[src/rtl/drp_reconf_seq.sv]
`default_nettype none
// ============================================================================
//  Module   : drp_reconf_seq
//  Purpose  : PLL dynamic-reconfiguration sequencer. On SEN it holds the PLL
//             in reset, walks one of two host-loaded register tables doing a
//             read-modify-write on every DRP register, then releases reset and
//             waits for LOCKED.
//  Ports    : DCLK/RST        clock, synchronous active-high reset
//             SEN/SADDR       start strobe and bank select (IDLE only)
//             TBL_WE/ADDR/DATA table load port {daddr,mask,data} (IDLE only)
//             LOCKED          PLL lock indicator
//             DADDR/DEN/DWE/DI/DO/DRDY  DRP master interface
//             PLL_RST         PLL core reset
//             BUSY/SRDY/ERR   status: running, done pulse, sticky error
//  Options  : DRP_TIMEOUT_EN  adds a DRDY completion watchdog (TIMEOUT)
//  Revision : 1.0  initial release
// ============================================================================
module drp_reconf_seq #(
    parameter int ENTRIES   = 23,
    parameter int LOCK_WAIT = 1024
`ifdef DRP_TIMEOUT_EN
    ,
    parameter int TIMEOUT   = 64
`endif
) (
    input  logic        DCLK,
    input  logic        RST,
    input  logic        SEN,
    input  logic        SADDR,
    input  logic        TBL_WE,
    input  logic [5:0]  TBL_ADDR,
    input  logic [38:0] TBL_DATA,
    input  logic        LOCKED,
    input  logic [15:0] DO,
    input  logic        DRDY,
    output logic [6:0]  DADDR,
    output logic        DEN,
    output logic        DWE,
    output logic [15:0] DI,
    output logic        PLL_RST,
    output logic        BUSY,
    output logic        SRDY,
    output logic        ERR
);

    localparam int                  c_lock_w    = $clog2(LOCK_WAIT + 1);
    localparam logic [5:0]          c_entries   = 6'(ENTRIES);
    localparam logic [4:0]          c_last_idx  = 5'(ENTRIES - 1);
    localparam logic [c_lock_w-1:0] c_lock_last = c_lock_w'(LOCK_WAIT - 1);
`ifdef DRP_TIMEOUT_EN
    localparam int                  c_tmo_w     = $clog2(TIMEOUT + 1);
    localparam logic [c_tmo_w-1:0]  c_tmo_last  = c_tmo_w'(TIMEOUT - 1);
`endif

    typedef enum logic [3:0] {
        S_IDLE       = 4'd0,
        S_ASSERT_RST = 4'd1,
        S_READ       = 4'd2,
        S_WAIT_R     = 4'd3,
        S_MODIFY     = 4'd4,
        S_WRITE      = 4'd5,
        S_WAIT_W     = 4'd6,
        S_NEXT       = 4'd7,
        S_RELEASE    = 4'd8,
        S_WAIT_LOCK  = 4'd9,
        S_ERROR      = 4'd10
    } state_t;

    state_t                r_state;
    state_t                w_next;

    // Table storage is deliberately not reset so a mid-run RST keeps it.
    logic [38:0]           r_tbl [2][ENTRIES];

    logic                  r_bank;
    logic [4:0]            r_idx;
    logic [15:0]           r_rdata;
    logic                  r_seen;
    logic [c_lock_w-1:0]   r_lock_cnt;
    logic [6:0]            r_daddr;
    logic                  r_den;
    logic                  r_dwe;
    logic [15:0]           r_di;
    logic                  r_pll_rst;
    logic                  r_busy;
    logic                  r_srdy;
    logic                  r_err;

    logic                  w_last;
    logic                  w_done;
    logic                  w_tmo;
    logic                  w_lock_tmo;
    logic                  w_pll_rst;
    logic [4:0]            w_rd_idx;
    logic [6:0]            w_rd_daddr;
    logic [15:0]           w_mask;
    logic [15:0]           w_data;

`ifdef DRP_TIMEOUT_EN
    logic [c_tmo_w-1:0]    r_tmo_cnt;
`endif

    assign w_last     = (r_idx == c_last_idx);
    // A transaction completes on the first DRDY high after DRDY has dropped.
    assign w_done     = DRDY && r_seen;
    assign w_lock_tmo = !LOCKED && (r_lock_cnt == c_lock_last);

`ifdef DRP_TIMEOUT_EN
    assign w_tmo      = !w_done && (r_tmo_cnt == c_tmo_last);
`else
    assign w_tmo      = 1'b0;
`endif

    // DADDR is registered on entry to READ, so when leaving NEXT the address
    // must come from the index that READ is about to use.
    assign w_rd_idx   = (r_state == S_NEXT && !w_last) ? r_idx + 5'd1 : r_idx;
    assign w_rd_daddr = r_tbl[r_bank][w_rd_idx][38:32];
    assign w_mask     = r_tbl[r_bank][r_idx][31:16];
    assign w_data     = r_tbl[r_bank][r_idx][15:0];

    // ------------------------------------------------------------------
    // Table load port
    // ------------------------------------------------------------------
    always_ff @(posedge DCLK) begin
        if (!RST && r_state == S_IDLE && TBL_WE &&
            ({1'b0, TBL_ADDR[4:0]} < c_entries)) begin
            r_tbl[TBL_ADDR[5]][TBL_ADDR[4:0]] <= TBL_DATA;
        end
    end

    // ------------------------------------------------------------------
    // State register
    // ------------------------------------------------------------------
    always_ff @(posedge DCLK) begin
        if (RST) begin
            r_state <= S_IDLE;
        end else begin
            r_state <= w_next;
        end
    end

    // ------------------------------------------------------------------
    // Next state and next value of PLL reset
    // ------------------------------------------------------------------
    always_comb begin
        w_next    = r_state;
        w_pll_rst = 1'b0;
        case (r_state)
            S_IDLE:       if (SEN) w_next = S_ASSERT_RST;
            S_ASSERT_RST: w_next = S_READ;
            S_READ:       w_next = S_WAIT_R;
            S_WAIT_R: begin
                if (w_done)     w_next = S_MODIFY;
                else if (w_tmo) w_next = S_ERROR;
            end
            S_MODIFY:     w_next = S_WRITE;
            S_WRITE:      w_next = S_WAIT_W;
            S_WAIT_W: begin
                if (w_done)     w_next = S_NEXT;
                else if (w_tmo) w_next = S_ERROR;
            end
            S_NEXT:       w_next = w_last ? S_RELEASE : S_READ;
            S_RELEASE:    w_next = S_WAIT_LOCK;
            S_WAIT_LOCK:  if (LOCKED || w_lock_tmo) w_next = S_IDLE;
            S_ERROR:      w_next = S_IDLE;
            default:      w_next = S_IDLE;
        endcase

        // PLL stays in reset from ASSERT_RST through the last NEXT, and for
        // the single ERROR cycle.
        case (w_next)
            S_ASSERT_RST, S_READ, S_WAIT_R, S_MODIFY,
            S_WRITE, S_WAIT_W, S_NEXT, S_ERROR: w_pll_rst = 1'b1;
            default:                            w_pll_rst = 1'b0;
        endcase
    end

    // ------------------------------------------------------------------
    // Datapath and registered outputs
    // ------------------------------------------------------------------
    always_ff @(posedge DCLK) begin
        if (RST) begin
            r_bank     <= 1'b0;
            r_idx      <= 5'd0;
            r_rdata    <= 16'd0;
            r_seen     <= 1'b0;
            r_lock_cnt <= '0;
            r_daddr    <= 7'd0;
            r_den      <= 1'b0;
            r_dwe      <= 1'b0;
            r_di       <= 16'd0;
            r_pll_rst  <= 1'b0;
            r_busy     <= 1'b0;
            r_srdy     <= 1'b0;
            r_err      <= 1'b0;
        end else begin
            r_den     <= (w_next == S_READ) || (w_next == S_WRITE);
            r_dwe     <= (w_next == S_WRITE);
            r_busy    <= (w_next != S_IDLE);
            r_pll_rst <= w_pll_rst;
            r_srdy    <= (r_state == S_WAIT_LOCK) && LOCKED;

            if (w_next == S_READ) begin
                r_daddr <= w_rd_daddr;
            end

            case (r_state)
                S_IDLE: begin
                    if (SEN) begin
                        r_bank <= SADDR;
                        r_idx  <= 5'd0;
                        r_err  <= 1'b0;
                    end
                end
                S_READ, S_WRITE: r_seen <= 1'b0;
                S_WAIT_R: begin
                    if (!DRDY) begin
                        r_rdata <= DO;
                        r_seen  <= 1'b1;
                    end
                end
                S_WAIT_W: begin
                    if (!DRDY) r_seen <= 1'b1;
                end
                // Mask bit set keeps the bit read back from the PLL.
                S_MODIFY: r_di <= (r_rdata & w_mask) | (w_data & ~w_mask);
                S_NEXT: begin
                    if (!w_last) r_idx <= r_idx + 5'd1;
                end
                S_RELEASE: r_lock_cnt <= '0;
                S_WAIT_LOCK: begin
                    if (!LOCKED)    r_lock_cnt <= r_lock_cnt + 1'b1;
                    if (w_lock_tmo) r_err      <= 1'b1;
                end
                default: ;
            endcase

            if ((r_state == S_WAIT_R || r_state == S_WAIT_W) && w_tmo) begin
                r_err <= 1'b1;
            end
        end
    end

`ifdef DRP_TIMEOUT_EN
    // Watchdog counts from the DEN cycle; reaching TIMEOUT-1 in a wait state
    // without completion means TIMEOUT cycles have elapsed since DEN.
    always_ff @(posedge DCLK) begin
        if (RST) begin
            r_tmo_cnt <= '0;
        end else if (r_state == S_READ || r_state == S_WRITE) begin
            r_tmo_cnt <= c_tmo_w'(1);
        end else if (r_state == S_WAIT_R || r_state == S_WAIT_W) begin
            r_tmo_cnt <= r_tmo_cnt + 1'b1;
        end
    end
`endif

    assign DADDR   = r_daddr;
    assign DEN     = r_den;
    assign DWE     = r_dwe;
    assign DI      = r_di;
    assign PLL_RST = r_pll_rst;
    assign BUSY    = r_busy;
    assign SRDY    = r_srdy;
    assign ERR     = r_err;

endmodule
`default_nettype wire
[config.mk]
export PLATFORM = asap7
export DESIGN_NAME = drp_reconf_seq
export DESIGN_NICKNAME = d
export VERILOG_FILES = /design/src/rtl/drp_reconf_seq.sv
export SDC_FILE = /design/constraint.sdc
export NUM_CORES = 2
export LEC_CHECK = 0
export BUFFER_PORTS_ARGS = -buffer_cell BUFx4_ASAP7_75t_R
export CAP_MARGIN = 40
export CORE_UTILIZATION = 57
export CORNER = BC
export DETAILED_ROUTE_END_ITERATION = 8
export PLACE_DENSITY = 0.79
export SETUP_SLACK_MARGIN = 2.0
export SYNTH_ARGS = -nofsm -noshare
export SYNTH_HDL_FRONTEND = slang
export SYNTH_SLANG_ARGS = --single-unit
[constraint.sdc]
# times in ps, capacitances in fF
create_clock -name DCLK -period 260 [get_ports DCLK]
set_input_delay 52 -clock DCLK [delete_from_list [all_inputs] [get_ports DCLK]]
set_output_delay 52 -clock DCLK [all_outputs]
set_load 2 [all_outputs]
[asap7_excerpts/config.mk]
# Some lines of asap7/config.mk
# A value set with ?= is a default, which the design's own settings replace.
export DONT_USE_CELLS          = *x1p*_ASAP7* *xp*_ASAP7*
export DONT_USE_CELLS          += SDF* ICG*
export IO_PLACER_H             ?= M4
export IO_PLACER_V             ?= M5
export PLACE_DENSITY ?= 0.60
export MIN_ROUTING_LAYER       ?= M2
export MIN_CLK_ROUTING_LAYER   ?= M4
export MAX_ROUTING_LAYER       ?= M7
[asap7_excerpts/tech.lef]
# Some lines of asap7/lef/asap7_tech_1x_201209.lef
LAYER M2
  TYPE ROUTING ;
  DIRECTION HORIZONTAL ;
  WIDTH 0.018 ;
  PITCH 0.045 0.036 ;
END M2
LAYER M3
  TYPE ROUTING ;
  DIRECTION VERTICAL ;
  PITCH 0.036 ;
  WIDTH 0.018 ;
END M3
LAYER M4
  TYPE ROUTING ;
  DIRECTION HORIZONTAL ;
  PITCH 0.048 ;
  WIDTH 0.024 ;
END M4
LAYER M5
  TYPE ROUTING ;
  DIRECTION VERTICAL ;
  PITCH 0.048 ;
  WIDTH 0.024 ;
END M5
LAYER M6
  TYPE ROUTING ;
  DIRECTION HORIZONTAL ;
  PITCH 0.064 ;
  WIDTH 0.032 ;
END M6
LAYER M7
  TYPE ROUTING ;
  DIRECTION VERTICAL ;
  PITCH 0.064 ;
  WIDTH 0.032 ;
  TYPE ROUTING ;
  DIRECTION VERTICAL ;
END M7
# Some lines of asap7/lef/asap7sc7p5t_28_R_1x_220121a.lef
SITE asap7sc7p5t
  CLASS CORE ;
  SIZE 0.054 BY 0.270 ;
END asap7sc7p5t
[asap7_excerpts/setRC.tcl]
# Some lines of asap7/setRC.tcl
# kohm/um and fF/um, for estimates until the routed wires are extracted.
set_layer_rc -layer M2 -resistance 4.62311E-02 -capacitance 1.84542E-01
set_layer_rc -layer M3 -resistance 3.63251E-02 -capacitance 1.53955E-01
set_layer_rc -layer M4 -resistance 2.03083E-02 -capacitance 1.89434E-01
set_layer_rc -layer M5 -resistance 1.93005E-02 -capacitance 1.71593E-01
set_layer_rc -layer M6 -resistance 1.18619E-02 -capacitance 1.76146E-01
set_layer_rc -layer M7 -resistance 1.25311E-02 -capacitance 1.47030E-01
set_wire_rc -signal -resistance 3.23151E-02 -capacitance 1.73323E-01
set_wire_rc -clock -resistance 5.13971E-02 -capacitance 1.44549E-01
[asap7_excerpts/cells.lib]
/* Parts of the Liberty data used for synthesis and timing (excerpt, values as in the source). It
   holds, for a selection of cell families, the type with the most total area after synthesis. It
   also covers part of the worst setup path after synthesis. Delay tables are given for some arcs of
   that path, cut to the rows and columns near its slews and loads. Further tables are examples,
   with their first few index points only. All files have the units and conditions of the first.
   Everything else is left out. */
/* asap7/lib/NLDM/asap7sc7p5t_AO_RVT_FF_nldm_211120.lib.gz */
library (asap7sc7p5t_AO_RVT_FF_nldm_211120) {
  delay_model : table_lookup;
  capacitive_load_unit (1,ff);
  leakage_power_unit : "1pW";
  time_unit : "1ps";
  voltage_unit : "1V";
  nom_temperature : 0;
  nom_voltage : 0.77;
  operating_conditions (PVT_0P77V_0C) {
    process : 1;
    temperature : 0;
    voltage : 0.77;
  }
  lu_table_template (delay_template_7x7_x1) {
    variable_1 : input_net_transition;
    variable_2 : total_output_net_capacitance;
  }
  cell (AO21x1_ASAP7_75t_R) {
    area : 0.08748;
    leakage_power () {
      value : 82.0151;
    }
    pin (Y) {
      direction : output;
      function : "(A1 * A2) + (B)";
      max_capacitance : 46.08;
    }
    pin (A1) {
      direction : input;
      capacitance : 0.620008;
    }
    pin (A2) {
      direction : input;
      capacitance : 0.634173;
    }
    pin (B) {
      direction : input;
      capacitance : 0.634463;
    }
  }
  cell (AO31x2_ASAP7_75t_R) {
    area : 0.23328;
    pin (Y) {
      direction : output;
      function : "(A1 * A2 * A3) + (B)";
      max_capacitance : 92.16;
      timing () {
        related_pin : "A2";
        timing_sense : positive_unate;
        timing_type : combinational;
        cell_rise (delay_template_7x7_x1) {
          index_1 ("10, 20, 40");
          index_2 ("1.44, 2.88, 5.76");
          values ( \
            "16.7558, 19.3087, 23.6916", \
            "18.6581, 21.2461, 25.6403", \
            "21.4422, 24.0438, 28.4983" \
          );
        }
      }
    }
    pin (A1) {
      direction : input;
      capacitance : 1.23661;
    }
    pin (A2) {
      direction : input;
      capacitance : 1.15767;
    }
    pin (A3) {
      direction : input;
      capacitance : 1.1476;
    }
    pin (B) {
      direction : input;
      capacitance : 0.995971;
    }
  }
}
/* asap7/lib/NLDM/asap7sc7p5t_INVBUF_RVT_FF_nldm_220122.lib.gz */
library (asap7sc7p5t_INVBUF_RVT_FF_nldm_211120) {
  lu_table_template (delay_template_7x7_x1) {
    variable_1 : input_net_transition;
    variable_2 : total_output_net_capacitance;
  }
  cell (BUFx3_ASAP7_75t_R) {
    area : 0.08748;
    pin (Y) {
      direction : output;
      function : "A";
      max_capacitance : 92.16;
      timing () {
        related_pin : "A";
        timing_sense : positive_unate;
        timing_type : combinational;
        cell_fall (delay_template_7x7_x1) {
          index_1 ("20, 40");
          index_2 ("2.88, 5.76, 11.52, 23.04");
          values ( \
            "18.4813, 21.196, 26.0084, 35.091", \
            "23.1935, 26.0286, 30.9357, 40.0614" \
          );
        }
      }
    }
    pin (A) {
      direction : input;
      capacitance : 0.693513;
    }
  }
}
/* asap7/lib/NLDM/asap7sc7p5t_SIMPLE_RVT_FF_nldm_211120.lib.gz */
library (asap7sc7p5t_SIMPLE_RVT_FF_nldm_250407) {
  lu_table_template (delay_template_7x7) {
    variable_1 : input_net_transition;
    variable_2 : total_output_net_capacitance;
  }
  cell (AND3x1_ASAP7_75t_R) {
    area : 0.08748;
    pin (Y) {
      direction : output;
      function : "(A * B * C)";
      max_capacitance : 46.08;
      timing () {
        related_pin : "B";
        timing_sense : positive_unate;
        timing_type : combinational;
        cell_fall (delay_template_7x7) {
          index_1 ("10, 20, 40");
          index_2 ("0.72, 1.44, 2.88");
          values ( \
            "12.4947, 14.4225, 17.9346", \
            "15.1641, 17.1399, 20.6945", \
            "18.8253, 20.8739, 24.4796" \
          );
        }
      }
    }
    pin (A) {
      direction : input;
      capacitance : 0.653322;
    }
    pin (B) {
      direction : input;
      capacitance : 0.612447;
    }
    pin (C) {
      direction : input;
      capacitance : 0.645417;
    }
  }
  cell (NAND2x1_ASAP7_75t_R) {
    area : 0.08748;
    cell_leakage_power : 73.0228;
    leakage_power () {
      value : 73.0228;
    }
    pin (Y) {
      direction : output;
      function : "(!A) + (!B)";
      max_capacitance : 46.08;
      timing () {
        related_pin : "B";
        timing_sense : negative_unate;
        timing_type : combinational;
        cell_rise (delay_template_7x7) {
          index_1 ("5, 10");
          index_2 ("0.72, 1.44");
          values ( \
            "6.22961, 8.31209", \
            "7.80387, 9.91639" \
          );
        }
      }
    }
    pin (A) {
      direction : input;
      capacitance : 1.07898;
    }
    pin (B) {
      direction : input;
      capacitance : 1.08055;
    }
  }
  cell (OR5x1_ASAP7_75t_R) {
    area : 0.11664;
    pin (Y) {
      direction : output;
      function : "(A) + (B) + (C) + (D) + (E)";
      max_capacitance : 46.08;
      timing () {
        related_pin : "D";
        timing_sense : positive_unate;
        timing_type : combinational;
        cell_fall (delay_template_7x7) {
          index_1 ("5, 10, 20");
          index_2 ("0.72, 1.44");
          values ( \
            "31.0154, 34.1902", \
            "31.9488, 35.1254", \
            "33.6021, 36.7786" \
          );
        }
      }
    }
    pin (A) {
      direction : input;
      capacitance : 0.56734;
    }
    pin (B) {
      direction : input;
      capacitance : 0.522478;
    }
    pin (C) {
      direction : input;
      capacitance : 0.520474;
    }
    pin (D) {
      direction : input;
      capacitance : 0.52088;
    }
    pin (E) {
      direction : input;
      capacitance : 0.561649;
    }
  }
}
/* asap7/lib/NLDM/asap7sc7p5t_SEQ_RVT_FF_nldm_220123.lib */
library (asap7sc7p5t_SEQ_RVT_FF_nldm_220123) {
  power_lut_template (passive_power_template_7x1) {
    variable_1 : input_transition_time;
  }
  cell (DFFHQNx1_ASAP7_75t_R) {
    area : 0.2916;
    leakage_power () {
      value : 150.698;
    }
    pin (QN) {
      direction : output;
      function : "IQN";
      max_capacitance : 46.08;
    }
    pin (CLK) {
      direction : input;
      capacitance : 0.52201;
      internal_power () {
        when : "(!D * !QN)";
        fall_power (passive_power_template_7x1) {
          index_1 ("5, 10");
          values ( \
            "0.729938, 0.724046" \
          );
        }
      }
    }
    pin (D) {
      direction : input;
      capacitance : 0.62135;
    }
    ff (IQN,IQNN) {
      clocked_on : "CLK";
      next_state : "!D";
    }
  }
}
[After elaboration in Yosys (flattened, before gate mapping)]
Memory sizes are Yosys's and may differ from the RTL's. A register that Yosys moved wholly into a read port is not among the register bits.
Index checks and enable logic that the tools add are counted.
Storage, ports and cells
  bits in latches: 0
  memories: 2
  ROM bits: 16
  logic and storage cells: 104
  input port bits: 68
  bits in registers: 66
  output and inout bits: 29
  bits in writable memories: 1794
Cells by class
  $lt $le $gt $ge: 5
  add/sub/neg operators: 2
  muxes and demuxes: 29
  divide/modulo/power cells: 0
  multiply operators: 0
  bitwise operators: 8
  shift-type cells: 0
  reduce and logical (&&, ||, !) cells: 27
  equality and inequality tests: 18
Memories
  r_tbl: words 2, bits a word 897, rd ports 1, clocked after memory_dff 1, write ports 1, line 73  | logic [38:0] r_tbl [2][ENTRIES];
  (name not given): words 16, bits a word 1, rd ports 1, clocked after memory_dff 1, write ports 0, line 171  | case (w_next)
Operator list (number)
  897-bit two-way mux: 1
  39-bit binary-select mux with 5-bit select: 2
  39-bit demux with 5-bit select: 1
  39-bit two-way mux: 3
  32-bit two-way mux: 2
  4-bit one-hot mux with 10 select lines: 1
  16-bit AND: 2
  11-bit one-hot mux with 2 select lines: 1
  4-bit by 3-bit == test with 1-bit output (second input constant): 5
  4-bit two-way mux: 5
  6-bit greater-or-equal comparator (second input constant): 3
  5-bit NOT with 6-bit output: 3
  16-bit NOT: 1
  16-bit OR: 1
  5-bit two-way mux: 3
  4-bit by 2-bit == test with 1-bit output (second input constant): 3
  11-bit by 1-bit adder with 11-bit output (second input constant): 1
  11-bit by 10-bit == test with 1-bit output (second input constant): 1
  11-bit two-way mux: 1
  2-bit inequality test (second input constant): 5
  5-bit one-hot mux with 2 select lines: 1
  4-bit == test (second input constant): 2
  1-bit logical AND: 8
  2-bit AND reduction: 4
  15 further kinds: 29

[Depth between registers and ports, before layout]
  word-level depth: 8
  mapped depth: 13
  gate-level depth less buffers: 9

[Worst setup path before layout]
No wires, ideal clock.
  path kind: reg2reg
  start: register r_idx[0]
  end: register r_daddr[0], in the netlist DADDR[0]
  period minus slack after synthesis: 291.5 ps
  cell stages (with the launch flop): 12
  setup time: 15.2 ps
  path slack: -31.5 ps
  buffers on the path: 3
  arrival: 276.4 ps
  data required time: 244.8 ps
  cell sequence: DFFHQNx1 BUFx3 NOR2x1 AND4x1 XNOR2x2 BUFx2 BUFx2 AND3x1 OR5x1 AND3x1 NAND2x1 AO31x2
On the way
  word-level cells in the longest chain between the ends: 8
  elaborated cells between the ends (all ways): 12
  classes of those cells: add/sub (1); eq/ne (2); mux (6); bitwise (1); reduce/logical (2)
Ends and longest elaborated chain
  start: declaration: line 76  | logic [4:0] r_idx;
  start signal: assignment: line 228  | if (!w_last) r_idx <= r_idx + 5'd1;
  branches (longest 8 deep; another with 5-bit by 1-bit adder with 5-bit output)
  end signal: assignment: line 204  | r_daddr <= w_rd_daddr;
  end: declaration: line 80  | logic [6:0] r_daddr;
Several ways; the timed one is not identified. The select of a mux whose other input is x is not followed.
A chain may end at the register's enable or synchronous reset.

[Worst setup path after layout]
  start: register r_idx[0]
  end: register r_di[11], in the netlist DI[11]
On the way
  word-level cells in the longest chain between the ends: 7
  elaborated cells between the ends (all ways): 8
  classes of those cells: mux (3); bitwise (5)
Ends and longest elaborated chain
  5-bit NOT with 6-bit output (implied by the code) (*): line 118, 119
  39-bit binary-select mux with 5-bit select (*): line 119  | assign w_data = r_tbl[r_bank][r_idx][15:0];
  32-bit two-way mux (implied by the code) (*) (2 in series): line 119
  16-bit NOT: line 226  | S_MODIFY: r_di <= (r_rdata & w_mask) | (w_data & ~w_mask);
  16-bit AND: line 226
  16-bit OR (*): line 226
  end signal: assignment: line 226
  end: declaration: line 83  | logic [15:0] r_di;
Every way passes the cells marked *; elsewhere a longest branch is shown, timed or not. The select of a mux whose other input is x is not followed.

[Use of the excerpt's cells after synthesis]
Cells by type
  DFFHQNx1: number 1862, area 542.959 µm²
  AO21x1: number 1464, area 128.071 µm²
  NAND2x1: number 1202, area 105.151 µm²
  AND3x1: number 220, area 19.246 µm²
  OR5x1: number 13, area 1.516 µm²
  BUFx3: number 9, area 0.787 µm²
  AO31x2: number 3, area 0.700 µm²
  types not in the excerpt (31): number 5112, area 459.737 µm²
  total: number 9885, area 1258.167 µm²

[Worst setup path after synthesis, arc by arc]
No wires, ideal clock.
Start of the path
  path kind: reg2reg
  launch clock arrival: 0.0 ps
Arc by arc
  DFFHQNx1: arc CLK -> QN, transitions rise -> fall, input transition 0.0 ps, output load 1.99 fF, arc delay 36.5 ps
  BUFx3: arc A -> Y, transitions fall -> fall, input transition 20.2 ps, output load 7.08 fF, arc delay 22.3 ps
  NOR2x1: arc A -> Y, transitions fall -> rise, input transition 15.1 ps, output load 4.67 fF, arc delay 19.7 ps
  AND4x1: arc D -> Y, transitions rise -> rise, input transition 35.5 ps, output load 4.21 fF, arc delay 36.0 ps
  XNOR2x2: arc B -> Y, transitions rise -> fall, input transition 31.0 ps, output load 4.27 fF, arc delay 33.7 ps
  BUFx2: arc A -> Y, transitions fall -> fall, input transition 15.7 ps, output load 5.06 fF, arc delay 21.9 ps
  BUFx2: arc A -> Y, transitions fall -> fall, input transition 15.7 ps, output load 5.87 fF, arc delay 23.0 ps
  AND3x1: arc C -> Y, transitions fall -> fall, input transition 17.6 ps, output load 0.52 fF, arc delay 14.7 ps
  OR5x1: arc D -> Y, transitions fall -> fall, input transition 5.5 ps, output load 0.60 fF, arc delay 30.6 ps
  AND3x1: arc B -> Y, transitions fall -> fall, input transition 10.7 ps, output load 1.08 fF, arc delay 13.6 ps
  NAND2x1: arc B -> Y, transitions fall -> rise, input transition 7.9 ps, output load 1.16 fF, arc delay 8.4 ps
  AO31x2: arc A2 -> Y, transitions rise -> rise, input transition 12.7 ps, output load 0.62 fF, arc delay 15.8 ps
At the end point
  arrival: 276.4 ps
  data required time: 244.8 ps
  path slack: -31.5 ps

==> impl_metrics.csv <==
group,metric,value,unit
status,status,"complete, but fails checks",
status,violations,"negative setup slack",
layout,drive_above_1_share,0.3450,
timing,fin_ws,-51.50,ps
timing,fin_crit,311.5,ps
worst_setup_path,worstSetupStartpoint,"r_idx[0]",
worst_setup_path,rr_worst_depth,10,
layout,nNetsFinal,10260,
clock_tree,cts.clk_slew.worst_paths,18,ps
grt,grt_max_degree,47,
power,peakVddDrop,11130,µV
worst_setup_path,regToRegEndpoint,"DI[11]",
worst_setup_path,crit_fanout,26,
die,start_util,0.5740,
worst_setup_path,r2r_slack,-52,ps
placed_design,io_buffers,96,
timing,setup_viol,1325,
routing,drt_iter0_drc,2423,
synth,synth_fp_nets,9953,
layout,area_delta_synth_final,13.60,%
worst_setup_path,rr_startpoint,"r_idx[0]",
timing,tightest_slew,203.0,ps
timing,maxSlewHeadroom,0.3655,
timing,hold_violations,0,
synth,synth_seq_area_share,0.4315,
worst_setup_path,worstPathArrival,387,ps
clock_tree,clock-sinks,1862,
synth,synth.avg_cell_area,0.1273,µm²
routing,routed_wl,33630,µm
placed_design,gp_congestion,0.6230,
routing,avgRoutedWirePerCell,3.144,µm
flow_run,maxCapViolations,0,
layout,final_common_cell,"DFFHQNx1",
synth,async_flop_share,0,
synth,synth-main-ff-cell,"DFFHQNx1",
placed_design,dpl.cell_count,10240,
routing,avgViaCountPerCell,8.735,
grt,grt_use_total,0.1599,
layout,antenna_cells,0,
die,die_w,48.98,µm
placed_design,place_area,1302,µm²
clock_tree,cts_tree,"built",
placed_design,post-place-ws,-48.66,ps
synth,yosys_warnings,1,
power,p_leak,1135,nW
die,row_count,173,
timing,clock.fmax,3210,MHz
clock_tree,numCtsBuffers,93,
layout,final_util,0.6521,
timing,finalCritPeriodShare,1.198,
timing,drv_slew,0,
layout,final_cell_mix,"1858 x DFFHQNx1, 1459 x AO21x1, 1092 x NAND2x1, 849 x OA21x2, 804 x NOR2x1",
worst_setup_path,cp-endpoint,"DI[11]",
timing,final.setup_skew,12.53,ps
routing,drtAntennaViolNets,0,
grt,grt_pass1_vias,81270,
die,die_area,2399,µm²
clock_tree,htree_num_levels,3,
grt,grt_pass1_wl,48050,µm
synth,syn-instance-count,9885,
worst_setup_path,crit_path_end_kind,"flip-flop",
worst_setup_path,cp.required,335,ps
die,die_y,48.98,µm
worst_setup_path,critPathLaunchType,"flip-flop",
clock_tree,cts_max_path_buffers,3,
routing,dr.pass1.iters,5,
placed_design,place_hpwl,21570,µm
routing,vias,93440,
grt,overflow,0,
power,power.density,18610,nW/µm²
timing,rsz0062_at_grt,"true",
synth,synth_seq_cells,1862,
routing,drc,0,
clock_tree,cts-root-buf,"BUFx16f",
layout,design_area,1429,µm²
die,core_area,2192,µm²
clock_tree,clock_latency,85,ps
worst_setup_path,path_class,"flip-flop to flip-flop",
min_path,hp-class,"primary input to flip-flop",
layout,final_cells,10700,
synth,syn-cell-area,1258,µm²
die,ios,97,
synth,synth.distinct_cells,38,
[synth_stat cells, drive strengths merged (8+ instances only)]
library cell	n	area, µm²
OR4	57	5.832
OR5	13	1.516
AOI211	12	2.100
AO32	19	2.216
AND4	61	6.226
NAND2	1202	105.2
AND3	220	19.25
AND2	155	13.56
OAI21	285	33.24
AND5	8	0.9331
INV	534	23.37
DFFHQN	1862	543.0
OR3	192	16.80
OA21	849	86.65
OA211	501	58.44
AO33	10	1.458
NOR2	989	86.52
AO21	1464	128.1
XNOR2	8	1.298
OR2	309	27.12
AOI21	11	1.283
AO221	137	19.97
BUF	973	71.33
[critical path, cell delays in order, from the launching register on]
cell      delay, ps
DFFHQNx3         60
INVx4            15
BUFx6f           21
OA211x2          46
OA21x2           17
OR4x1            26
OA21x2           14
AO21x1           17
AO21x1           19
AO32x1           24
AO21x1           16
[logic make-up (layout without fill, tap and decap cells)]
group                  Yosys count  after routing  synth area share
AO/OA/AOI/OAI                 3299           3299            0.2669
XOR/XNOR                        10             12          0.001286
buffers and inverters         1507           1880           0.07527
flip-flops                    1862           1862            0.4315
AND/OR/NAND/NOR               3207           3211            0.2250
[stage by stage]
| step | TNS, ps | hold slack (ps) | total power, mW |
|---|---|---|---|
| global route | -20803 | 6.051 | 27.01 |
| floorplan | -476.4 | 40.74 | 16.19 |
| detailed placement | -9576 | 44.30 | 16.63 |
| global placement | -7124 | 44.17 | 16.59 |
| CTS | -6337 | 0.4321 | 26.48 |
| finish | -14212 | 10.41 | 26.60 |
[per-layer routing]
layer | wire, µm | global-route usage
M2 | 10890 | 0.3838
M3 | 16070 | 0.3235
M4 | 5697 | 0.04360
M5 | 959 | 0.02936
M6 | 14 | 0
M7 | 3 | 0
[cell type report]
type	instances	area, µm²
fillers	9670	762.6
multi-input cells	6522	641.8
inverters	534	23.59
well taps	433	12.63
clock inverters	29	3.951
repair buffers	1174	152.3
clock buffers	142	51.92
flip-flops and latches	1862	543.0
repair inverters	1	0.08748
[report_power, final]
group / internal (mW) / leakage [nW] / switching, mW / total [mW]
combinational: 2.03 / 830 / 1.53 / 3.57
sequential: 12.2 / 249 / 0.718 / 13.0
clock: 6.06 / 55.7 / 4.03 / 10.1
total: 20.3 / 1130 / 6.28 / 26.6
[how the worst min path moves through the flow]
stage / from / end / slack, ps / cells after the start
finish: TBL_DATA[15] / r_tbl[0][795] / 10 / 2
global route: TBL_DATA[22] / r_tbl[1][295] / 6 / 2
CTS: LOCKED / r_lock_cnt[0] / 0.4 / 5
detailed placement: r_tbl[1][788] / r_tbl[1][788] / 44 / 2
global placement: r_tbl[1][502] / r_tbl[1][502] / 44 / 2
floorplan: DADDR[6] / DADDR[6] / 41 / 1
[repair_timing]
item / in CTS / in global routing
gates resized for setup: 565 / 237
setup endpoints to repair: 1429 / 1579
pin swaps: 42 / 48
cloned: 70 / 32
hold endpoints to repair: 258 / 0
hold buffers: 82 / 0
setup buffers: 67 / 50
[registers in the layout (all words and copies together), names as in the netlist, 4 cells and up, named ones only]
signal / flops
r_tbl: 1794
DI: 16
r_rdata: 16
r_lock_cnt: 11
DADDR: 7
r_idx: 5
r_state: 4
Power figures use the tool's default switching activity.
